<file path="config.mk">
export PLATFORM = ihp-sg13g2
export DESIGN_NAME = legv8_fetch_unit
export DESIGN_NICKNAME = d
export VERILOG_FILES = /design/src/rtl/legv8_pkg.sv /design/src/rtl/legv8_next_pc_mux.sv /design/src/rtl/legv8_fetch_unit.sv
export SDC_FILE = /design/constraint.sdc
export NUM_CORES = 1
export LEC_CHECK = 0
export ABC_AREA = 1
export BUFFER_PORTS_ARGS = -buffer_cell sg13g2_buf_2
export CAP_MARGIN = 20
export CORE_AREA = 22 22 178 242
export DETAILED_ROUTE_END_ITERATION = 6
export DIE_AREA = 0 0 200 264
export HOLD_SLACK_MARGIN = 0.15
export PLACE_DENSITY = 0.6
export SKIP_CTS_REPAIR_TIMING = 1
export SLEW_MARGIN = 15
export SYNTH_ARGS = -nofsm -noshare
export SYNTH_HDL_FRONTEND = slang
export SYNTH_HIERARCHICAL = 1
export SYNTH_SLANG_ARGS = --single-unit
</file>
<file path="constraint.sdc">
create_clock -name clk -period 5.8 [get_ports clk]
set_input_delay 0.29 -clock clk [delete_from_list [all_inputs] [get_ports clk]]
set_output_delay 0.29 -clock clk [all_outputs]
set_load 0.03 [all_outputs]
</file>
<file path="src/rtl/legv8_pkg.sv">
// Shared types and constants for the LEGv8 fetch stage.
// Contents: fetch FSM state enum, instruction width, PC increment, default
// halt encoding. No logic.
package legv8_pkg;

  localparam int INSN_W = 32;
  localparam int PC_INC = 4;
  localparam logic [INSN_W-1:0] HALT_INSN_DEF = 32'hFFFF_FFFF;

  typedef enum logic [1:0] {
    BOOT = 2'd0,
    RUN  = 2'd1,
    HALT = 2'd2
  } fetch_state_t;

endpackage

</file>
<file path="src/rtl/legv8_next_pc_mux.sv">
// Next-PC priority mux with the sequential +4 incrementer.
// Latency: purely combinational, zero cycles.
// Backpressure: stall holds the PC; redirect overrides stall; hold (BOOT/HALT/halt hit) overrides all.
// Ports: state, halt_hit, redirect, redirect_pc, stall, pc_q in; next_pc out.
module legv8_next_pc_mux
  import legv8_pkg::*;
#(
  parameter int PC_W = 64
) (
  input  fetch_state_t    state,
  input  logic            halt_hit,
  input  logic            redirect,
  input  logic [PC_W-1:0] redirect_pc,
  input  logic            stall,
  input  logic [PC_W-1:0] pc_q,
  output logic [PC_W-1:0] next_pc
);

  // Branch targets are word aligned; the low two bits are dropped.
  logic unused_rpc_bits;
  assign unused_rpc_bits = ^redirect_pc[1:0];

  always_comb begin
    next_pc = pc_q + PC_W'(PC_INC);
    // The halt word freezes at its own PC so memory keeps presenting it.
    if (state != RUN || halt_hit) begin
      next_pc = pc_q;
    end else if (redirect) begin
      next_pc = {redirect_pc[PC_W-1:2], 2'b00};
    end else if (stall) begin
      next_pc = pc_q;
    end
  end

endmodule

</file>
<file path="src/rtl/legv8_fetch_unit.sv">
// LEGv8 fetch stage: owns the PC, drives the synchronous imem, aligns instr/pc/valid at IF/ID.
// Latency: one cycle from imem_addr to out_instr/out_pc; redirect takes effect with zero bubbles.
// Backpressure: stall holds pc_q and re-reads the same word, so outputs stay stable while stalled.
// Ports: clk, rst_n; imem_addr/imem_instruction to memory; stall, redirect, redirect_pc from
//        hazard/branch logic; out_instr, out_pc, out_valid, halted, fetch_count to decode.
module legv8_fetch_unit
  import legv8_pkg::*;
#(
  parameter int                PC_W      = 64,
  parameter logic [PC_W-1:0]   RESET_PC  = 64'h0,
  parameter logic [INSN_W-1:0] HALT_INSN = HALT_INSN_DEF
) (
  input  logic              clk,
  input  logic              rst_n,
  output logic [31:0]       imem_addr,
  input  logic [INSN_W-1:0] imem_instruction,
  input  logic              stall,
  input  logic              redirect,
  input  logic [PC_W-1:0]   redirect_pc,
  output logic [INSN_W-1:0] out_instr,
  output logic [PC_W-1:0]   out_pc,
  output logic              out_valid,
  output logic              halted,
  output logic [31:0]       fetch_count
);

  fetch_state_t    state, state_nx;
  logic [PC_W-1:0] pc_q;
  logic [PC_W-1:0] next_pc;
  logic            accept;
  logic            halt_hit;

  // pc_q and the memory output register both load from next_pc on the same
  // edge, so out_instr is always the word at out_pc without any skid buffer.
  assign out_instr = imem_instruction;
  assign out_pc    = pc_q;
  assign out_valid = (state == RUN);
  assign halted    = (state == HALT);

  assign accept   = (state == RUN) && !stall && !redirect;
  assign halt_hit = accept && (imem_instruction == HALT_INSN);

  legv8_next_pc_mux #(
    .PC_W (PC_W)
  ) u_next_pc_mux (
    .state       (state),
    .halt_hit    (halt_hit),
    .redirect    (redirect),
    .redirect_pc (redirect_pc),
    .stall       (stall),
    .pc_q        (pc_q),
    .next_pc     (next_pc)
  );

  // Word index; memory truncates further to its own depth.
  assign imem_addr = next_pc[33:2];

  logic unused_next_pc;
  assign unused_next_pc = ^{next_pc[PC_W-1:34], next_pc[1:0]};

  always_comb begin
    state_nx = state;
    case (state)
      BOOT:    state_nx = RUN;
      RUN:     if (halt_hit) state_nx = HALT;
      HALT:    state_nx = HALT;
      default: state_nx = BOOT;
    endcase
  end

  always_ff @(posedge clk or negedge rst_n) begin
    if (!rst_n) begin
      state       <= BOOT;
      pc_q        <= RESET_PC;
      fetch_count <= 32'd0;
    end else begin
      state <= state_nx;
      pc_q  <= next_pc;
      // Halt word counts as accepted; redirect-cycle (wrong-path) word does not.
      if (accept) begin
        fetch_count <= fetch_count + 32'd1;
      end
    end
  end

endmodule

</file>
* Word level (Yosys, flattened, before mapping)
Cells that the tools add are included.
Operators by class: add/sub/neg operators 2, eq/ne operators 6, multiplexer cells 5, bitwise gates (word level) 1, reductions and logical operators 8
Operators by type and width (number):
- $mux W64 | 2
- $add A64 B3 Y64 const B | 1
- $mux W34 | 1
- $add A32 B1 Y32 const B | 1
- $eq A32 B32 Y1 const B | 1
- $ne A2 B1 Y1 const B | 3
- $pmux W2 S3 | 1
- $logic_and A1 B1 Y1 | 3
- $eq A2 B1 Y1 const B | 1
- $eq A2 B2 Y1 const B | 1
- $logic_not A1 Y1 | 2
- $logic_not A2 Y1 | 1
- $mux W2 | 1
- $reduce_and A2 Y1 | 1
- $logic_or A1 B1 Y1 | 1
- $not A1 Y1 | 1
Storage, ports and cells: register bits after elaboration 98, input bits 100, output and inout bits 162

* Depth between registers and ports, before layout
Gate-level depths: netlist (run 1).
depth in word-level cells 7, depth in mapped cells 17, gate-level depth less buffers 14

* Hierarchy
Netlist (run 1), hierarchy kept.
Modules (own cells, without submodules):
- legv8_fetch_unit | instances 1, cells each 254, area an instance 6223.4 um2, seq. area each 4800.9 um2
- legv8_next_pc_mux | instances 1, cells each 504, area an instance 4429.0 um2, seq. area each 0.0 um2

* Worst setup path after synthesis (run 1)
Ideal clock, no wire load.
kind input to output, start point input redirect, end point output imem_addr[4], arrival 1784 ps, data required time 5510 ps, path slack 3726 ps, cell stages on the path 16, cells stage by stage inv_1 > nand2_2 > nor2_2 > inv_1 > nor3_1 > nand3_1 > inv_1 > nor3_1 > buf_2 > inv_1 > nor2_1 > buf_2 > inv_1 > buf_1 > nor2_1 > nor3_1
Between the ends: cells in the longest elaborated chain, start to end 5, elaborated cells on any way between the ends 6, those cells by class mux: 2; reduce/logical: 4
RTL lines:
- start: declaration | line legv8_fetch_unit.sv:18 | input logic redirect,
- $logic_not A1 Y1 | line legv8_fetch_unit.sv:40 | assign accept = (state == RUN) && !stall && !redirect;
- $logic_and A1 B1 Y1 | line legv8_fetch_unit.sv:40
- $logic_and A1 B1 Y1 | line legv8_fetch_unit.sv:41 | assign halt_hit = accept && (imem_instruction == HALT_INSN);
- net halt_hit | line legv8_fetch_unit.sv:31 | logic halt_hit;
- $logic_or A1 B1 Y1 | line legv8_next_pc_mux.sv:26 | if (state != RUN || halt_hit) begin
- $mux W34 | line legv8_next_pc_mux.sv:26
- end: declaration | line legv8_fetch_unit.sv:15 | output logic [31:0] imem_addr,
The timed path passes the listed nets, and every way through them passes these cells.

* Final worst setup path (run 1)
start point register state[1], end point output imem_addr[4]
Between the ends: cells in the longest elaborated chain, start to end 6, elaborated cells on any way between the ends 7, those cells by class eq/ne: 2; mux: 1; reduce/logical: 4
RTL lines:
- start: declaration | line legv8_fetch_unit.sv:27 | fetch_state_t state, state_nx;
- start signal: assignment | line legv8_fetch_unit.sv:77 | state <= state_nx;
- $eq A2 B1 Y1 | line legv8_fetch_unit.sv:40
- $logic_and A1 B1 Y1 (2 in series) | line legv8_fetch_unit.sv:40
- $logic_and A1 B1 Y1 | line legv8_fetch_unit.sv:41
- net halt_hit | line legv8_fetch_unit.sv:31
- $logic_or A1 B1 Y1 | line legv8_next_pc_mux.sv:26
- $mux W34 | line legv8_next_pc_mux.sv:26
The timed path passes the listed nets, and every way through them passes these cells.

==> results of run 1 <==
sequential cells by signal (all words and copies together) (netlist names):
signal,cells
fetch_count,32
out_pc,64
state,2
worst reg2reg max path, stage delays in order, from the launching register on:
cell      delay (ns)
dfrbpq_1        0.22
inv_4           0.04
nand2_2         0.04
nor2_2          0.05
inv_1           0.06
nor3_1          0.05
nand3_1         0.06
inv_1           0.05
nor3_1          0.14
inv_1           0.12
nor2_1          0.32
inv_1           0.29
buf_1           0.19
buf_1           0.19
buf_1           0.17
a21oi_1         0.12
o21ai_1         0.08
nand3_1         0.04
layout by cell type, fill, tap and decap left out:
master	n
a21oi_1	24
nand2_2	15
a221oi_1	2
and3_1	3
nor2_1	42
a22oi_1	46
nand3_1	58
nand2_1	111
nor2_2	12
nor4_1	11
nand2b_1	22
a21o_1	3
nor3_2	8
buf_8	1
dlygate4sd3_1	1
buf_2	259
xor2_1	13
inv_4	2
xnor2_1	21
nand3b_1	5
and2_1	6
buf_1	41
nor3_1	25
nand4_1	21
dfrbpq_1	98
nor2b_1	14
nor2b_2	2
inv_2	3
nand2b_2	3
inv_1	97
buf_16	16
o21ai_1	51
worst max-delay path by stage:
stage | startpoint | endpoint | slack (ns) | cells past startpoint
3_5_place_dp | stall | imem_addr[4] | 2.85 | 18
2_1_floorplan | redirect | imem_addr[4] | 3.73 | 16
6_report | state[1]$_DFFE_PN0P_ | imem_addr[4] | 2.86 | 17
3_3_place_gp | stall | imem_addr[4] | 2.84 | 18
4_1_cts | state[1]$_DFFE_PN0P_ | imem_addr[4] | 2.77 | 17
5_1_grt | state[1]$_DFFE_PN0P_ | imem_addr[4] | 2.50 | 17
layout make-up:
cell class / instances / area (µm²) / share of cell area
multi-input cells: 518 / 4930 / 0.359
flip-flops and latches: 98 / 4800 / 0.350
repair buffers: 301 / 2660 / 0.194
clock buffers: 17 / 749 / 0.0546
inverters: 88 / 495 / 0.0361
clock inverters: 14 / 76.2 / 0.00556
where the power goes:
group,internal [mW],switching [mW]
Sequential,0.970,0.0448
Clock,0.421,0.222
Combinational,0.105,0.192
logic make-up after synthesis:
logic type	Yosys count
flip-flops	98
AO/OA/AOI/OAI	126
XOR/XNOR	34
buffers and inverters	142
AND/OR/NAND/NOR	358
metrics by stage:
stage	util	total power [mW]	hold WS, ns	cells
floorplan	-	1.18	0.280	758
global placement	0.378	1.32	0.267	1004
detailed placement	0.378	1.32	0.268	1004
CTS	0.402	1.97	0.150	1035
global route	0.402	2.03	0.151	1036
finish	0.402	1.96	0.180	1036
metal layers:
layer	up-vias	global-route usage
Metal1	3140	-
Metal2	2751	0.209
Metal3	120	0.132
Metal4	0	0.00135
Metal5	-	0
==> run metrics, run 1 <==
Root Buffer buf_8; routability cong. between 0.6 and 0.7; share of layout cells above drive strength 1 0.310; xor/xnor share of the synthesized area 0.0463; CP endpoint kind output pin; reg2reg end out_pc[51]$_DFF_PN0_; detailed-routed wire length on Metal3 14800 µm; Routed Antenna Nets 0; initial antenna violation count 0; mux cell area share after synthesis 0; ys flop type dfrbpq_1; Mapped Area roughly 11000 µm²; H-tree depth 4; Worst Path Buf+Inv 9; Post-Place Setup Slack around 2.9 ns; first-pass GRT wire length 47600 µm; post-synth top area cell dfrbpq_1; Pwr per Cell Area between 100 and 150 nW/µm²; Layout Nets approximately 1100; Setup Total Neg Slack 0 ns; Seq/Total Area, Yosys 0.451; Clock Tree Buf Depth 2; status finished, violations left; # IOs around 260; # fillers approximately 2200; VDD IR-drop max 1520 µV; CTS tree done; final setup fails 0; Max-Slew Margin vs Limit 0.852; Setup Skew ~0.0077 ns; largest family of logic cells by synthesized area simple AND/OR/NAND/NOR gates; largest cells by area after synthesis dfrbpq_1 45%, nand2_1 7.6%, nand3_1 4.9%; critical path data arrival time 2.65 ns; fin crit share 0.508; final WL 33000 µm; max frequency around 340 MHz; die height ~260 µm; Syn Inst Count 758; tap cells 0; DR vias/cell roughly 5.8; Hold Path End out_pc[8]$_DFF_PN0_; syn_nets ~860; simple-gate share of the synthesized area 0.299; post-route setup slack 2.86 ns; Post-DP Area 12900 µm²; CORE AREA roughly 34000 µm²; # DRC 0; crit-path cells inv_4 -> nand2_2 -> nor2_2 -> inv_1 -> nor3_1 -> nand3_1 -> inv_1 -> nor3_1 -> inv_1 -> nor2_1 -> inv_1 -> buf_1 -> buf_1 -> buf_1 -> nor2_1 -> nor3_1 -> buf_2; count leader, synth nand2_1; Rows 58; Critical Path Slowest Stage Cell inv_1; Metal4 WL post-DR between 1000 and 1500 µm; Max Cap Viol 0; hold depth 3; grt total ovfl 0; FF-to-FF path depth 17; Final HPWL DP ~28000 µm; clock slew at reported path FFs 0.03 ns; FF-to-FF Start state[1]$_DFFE_PN0P_; leakage power 1340 nW; Metal2 wire length roughly 17000 µm; final instance area ~14000 µm²; CP top delay family buffers and inverters; CP Class flop to output pin; reg2reg setup slack 3.45 ns; area grow syn2layout 28.7%; failing checks max-fanout violations; fin crit period approximately 2.9 ns; vias in the first global route 6200; final slew viol count 0; Total GRT Usage 0.0836; count of port buffers added during placement roughly 260; cell mode on critical path inv_1; max-fanout violation count 1; Setup crit start kind flop; min-delay src redirect_pc[8]; Worst-Margin Slew between 0.3 and 0.4 ns; Initial Util 0.312; clock sink total 98; Synth top area share 0.451; Synth cell types 31; area of the die 52800 µm²; DRT iter0 DRCs 230; YS warnings 4; uppermost layer routed Metal4; maximum fanout along the worst path 8; worst endpoint required time between 5 and 6 ns; WL/cell around 32 µm; largest net degree at the start of global routing 17; Synth Area per Inst 14.1 µm²; total number of vias approximately 6000; synth cell count leaders 111 x nand2_1, 98 x dfrbpq_1, 83 x inv_1; router iterations before antenna repair 4; FF+latch count, synth 98; Clock Latency Late Sink 0.31 ns; Die W approximately 200 µm; cts bufs inserted 17; slowest stage delay, CP 0.22 ns; Compound-Gate Fraction of Synth Area 0.117; Final Hold Viols 0; hold crit path type input pin to flop; unrepaired setup endpoints after global routing false; n_diodes 0
(Power assumes the default switching activity.)
==> inputs of run 2 (changes only) <==
PLACE_DENSITY = 0.62   (was 0.6)
clock period = 2.5 ns   (was 5.8 ns; I/O delays follow)
==> run metrics, run 2 (synthesis gave the netlist of run 1 again) <==
Post-Place Setup Slack 0.294 ns (was 2.85 ns); leakage power 1290 nW (was 1340 nW); slowest stage delay, CP 0.27 ns (was 0.22 ns); Sw Ratio 0.235 (about the same); commonest non-fill, non-tap cell in the layout buf_2 (unchanged); # fillers 2154 (was 2238); Final Hold Viols 0 (unchanged); CTS tree done (unchanged); Clock Latency Late Sink 0.31 ns (about the same); post-route setup slack 0.305 ns (was 2.86 ns); Hold Path End state[0]$_DFFE_PN0P_ (was out_pc[8]$_DFF_PN0_); Setup Total Neg Slack 0 ns (unchanged); Routed Antenna Nets 0 (unchanged); n_diodes 0 (unchanged); Total GRT Usage 0.0839 (was 0.0836); area of the die 52800 µm² (unchanged); Cell Int Power 3.53 mW (was 1.50 mW); Storage cell area 4800 µm² (unchanged); reg2reg end fetch_count[28]$_DFFE_PN0P_ (was out_pc[51]$_DFF_PN0_); hold depth 6 (was 3); hold crit path type input pin to flop (unchanged); max-fanout violation count 1 (unchanged); CP top delay family simple AND/OR/NAND/NOR gates (was buffers and inverters); max frequency roughly 460 MHz; DR vias/cell 5.82 (was 5.80); routability cong. 0.645 (was 0.641); failing checks max-fanout violations (unchanged); fin crit share 0.878; final slew viol count 0 (unchanged); Root Buffer buf_8 (unchanged); area grow syn2layout 39.3% (was 28.7%); total number of vias 6443 (was 6011); clock slew at reported path FFs 0.03 ns (about the same); Largest register FFs 64 (unchanged); critical path data arrival time 2.38 ns (was 2.65 ns); Worst-Margin Slew 0.349 ns (was 0.372 ns); post-layout util 0.435 (was 0.402); Layout Nets 1195 (was 1124); CP Class flop to flop (was flop to output pin); Worst Path Buf+Inv 0 (was 9); status finished, violations left (unchanged); initial antenna violation count 0 (unchanged); worst endpoint required time 2.69 ns (was 5.51 ns); fin crit period approximately 2.2 ns; CORE AREA 34100 µm² (unchanged); Setup Skew 0.0160 ns (was 0.00767 ns); vias in the first global route 6221 (was 6200); crit-path cells nand2_1 -> nor2_1 -> nand3_1 -> nor3_2 -> nand4_1 -> nor3_2 -> nand3_1 -> nor3_2 -> nand3_1 -> nor3_2 -> nand3_1 -> nand2_1 (was inv_4 -> nand2_2 -> nor2_2 -> inv_1 -> nor3_1 -> nand3_1 -> inv_1 -> nor3_1 -> inv_1 -> nor2_1 -> inv_1 -> buf_1 -> buf_1 -> buf_1 -> nor2_1 -> nor3_1 -> buf_2); maximum fanout along the worst path 5 (was 8); first-pass GRT wire length 47700 µm (was 47600 µm); cts bufs inserted 17 (unchanged); area occupied by multi-input gates 4940 µm² (was 4930 µm²); tap cells 0 (unchanged); FF-to-FF path depth 12 (was 17); Critical Path Slowest Stage Cell nand3_1 (was inv_1); # DRC 0 (unchanged); reg2reg setup slack 0.31 ns (was 3.45 ns); DRT iter0 DRCs 413 (was 230); Setup crit start kind flop (unchanged); router iterations before antenna repair 5 (was 4); VDD IR-drop max 30500 µV (was 1520 µV); most frequent cells in the layout 264 x buf_2, 111 x nand2_1, 98 x dfrbpq_1 (was 259 x buf_2, 111 x nand2_1, 98 x dfrbpq_1); clock sink total 98 (unchanged); Clock Tree Buf Depth 2 (unchanged); Rows 58 (unchanged); largest net degree at the start of global routing 17 (unchanged); H-tree depth 4 (unchanged); Critical Path Start fetch_count[1]$_DFFE_PN0P_ (was state[1]$_DFFE_PN0P_); count of port buffers added during placement 259 (unchanged); grt total ovfl 0 (unchanged); FF-to-FF Start fetch_count[1]$_DFFE_PN0P_ (was state[1]$_DFFE_PN0P_); Pwr per Cell Area 311 nW/µm² (was 143 nW/µm²); Die W 200 µm (unchanged); Reg power frac 0.510 (was 0.519); final WL 34100 µm (was 33000 µm); CP endpoint kind flop (was output pin); # IOs 262 (unchanged); Max Cap Viol 0 (unchanged); Initial Util 0.312 (unchanged); Comb pwr share 0.166 (was 0.152); final setup fails 0 (unchanged); die height 264 µm (unchanged); share of layout cells above drive strength 1 0.298 (was 0.310); unrepaired setup endpoints after global routing false (unchanged); Final HPWL DP 28300 µm (was 27700 µm); min-delay src imem_instruction[10] (was redirect_pc[8]); P_sw 1.08 mW (was 0.459 mW); Clock power frac 0.324 (was 0.329); Max-Slew Margin vs Limit 0.861 (was 0.852); WL/cell 30.8 µm (was 31.9 µm)
-- run 2: through the flow --
step,std cells,total power [mW],instance area (µm²),hold WS (ns)
2_1_floorplan,758,2.74,10700,0.222
3_3_place_gp,1010,3.07,12900,0.267
3_5_place_dp,1010,3.08,12900,0.267
4_1_cts,1041,4.58,13800,-0.00919
5_1_grt,1107,4.78,14800,0.205
6_report,1107,4.61,14800,0.187
-- run 2: worst max-delay path by stage --
stage,to,depth (start not counted)
after floorplan,fetch_count[28]$_DFFE_PN0P_,12
after global placement,fetch_count[28]$_DFFE_PN0P_,13
after detailed placement,fetch_count[28]$_DFFE_PN0P_,12
after CTS,imem_addr[7],15
after global routing,imem_addr[24],15
final,fetch_count[28]$_DFFE_PN0P_,12
-- run 2: power groups by stage --
stage / Clock (mW) / Sequential (mW) / Combinational (mW)
finish: 1.49 / 2.35 / 0.764
global route: 1.59 / 2.37 / 0.819
CTS: 1.52 / 2.36 / 0.708
detailed placement: 0 / 2.37 / 0.706
global placement: 0 / 2.37 / 0.704
floorplan: 0 / 2.47 / 0.273
-- run 2: layout make-up --
| class | count | share of cell area |
|---|---|---|
| repair buffers | 372 | 0.255 |
| multi-input cells | 518 | 0.333 |
| flip-flops and latches | 98 | 0.323 |
| clock buffers | 17 | 0.0505 |
| clock inverters | 14 | 0.00513 |
| inverters | 88 | 0.0335 |
-- run 2: worst min-delay path, delay by kind of cell --
family | cells | cell delay, ns
buffers and inverters | 2 | 0.11
AND/OR/NAND/NOR | 4 | 0.19
-- run 2: metal layers --
| layer | global-route usage | routed length [µm] | vias to the layer above | share of wire |
|---|---|---|---|---|
| Metal1 | - | - | 3283 | - |
| Metal2 | 0.209 | 18100 | 3009 | 0.53 |
| Metal3 | 0.133 | 15100 | 149 | 0.44 |
| Metal4 | 0.00185 | 1010 | 2 | 0.030 |
| Metal5 | 0 | 2 | - | 0.000059 |
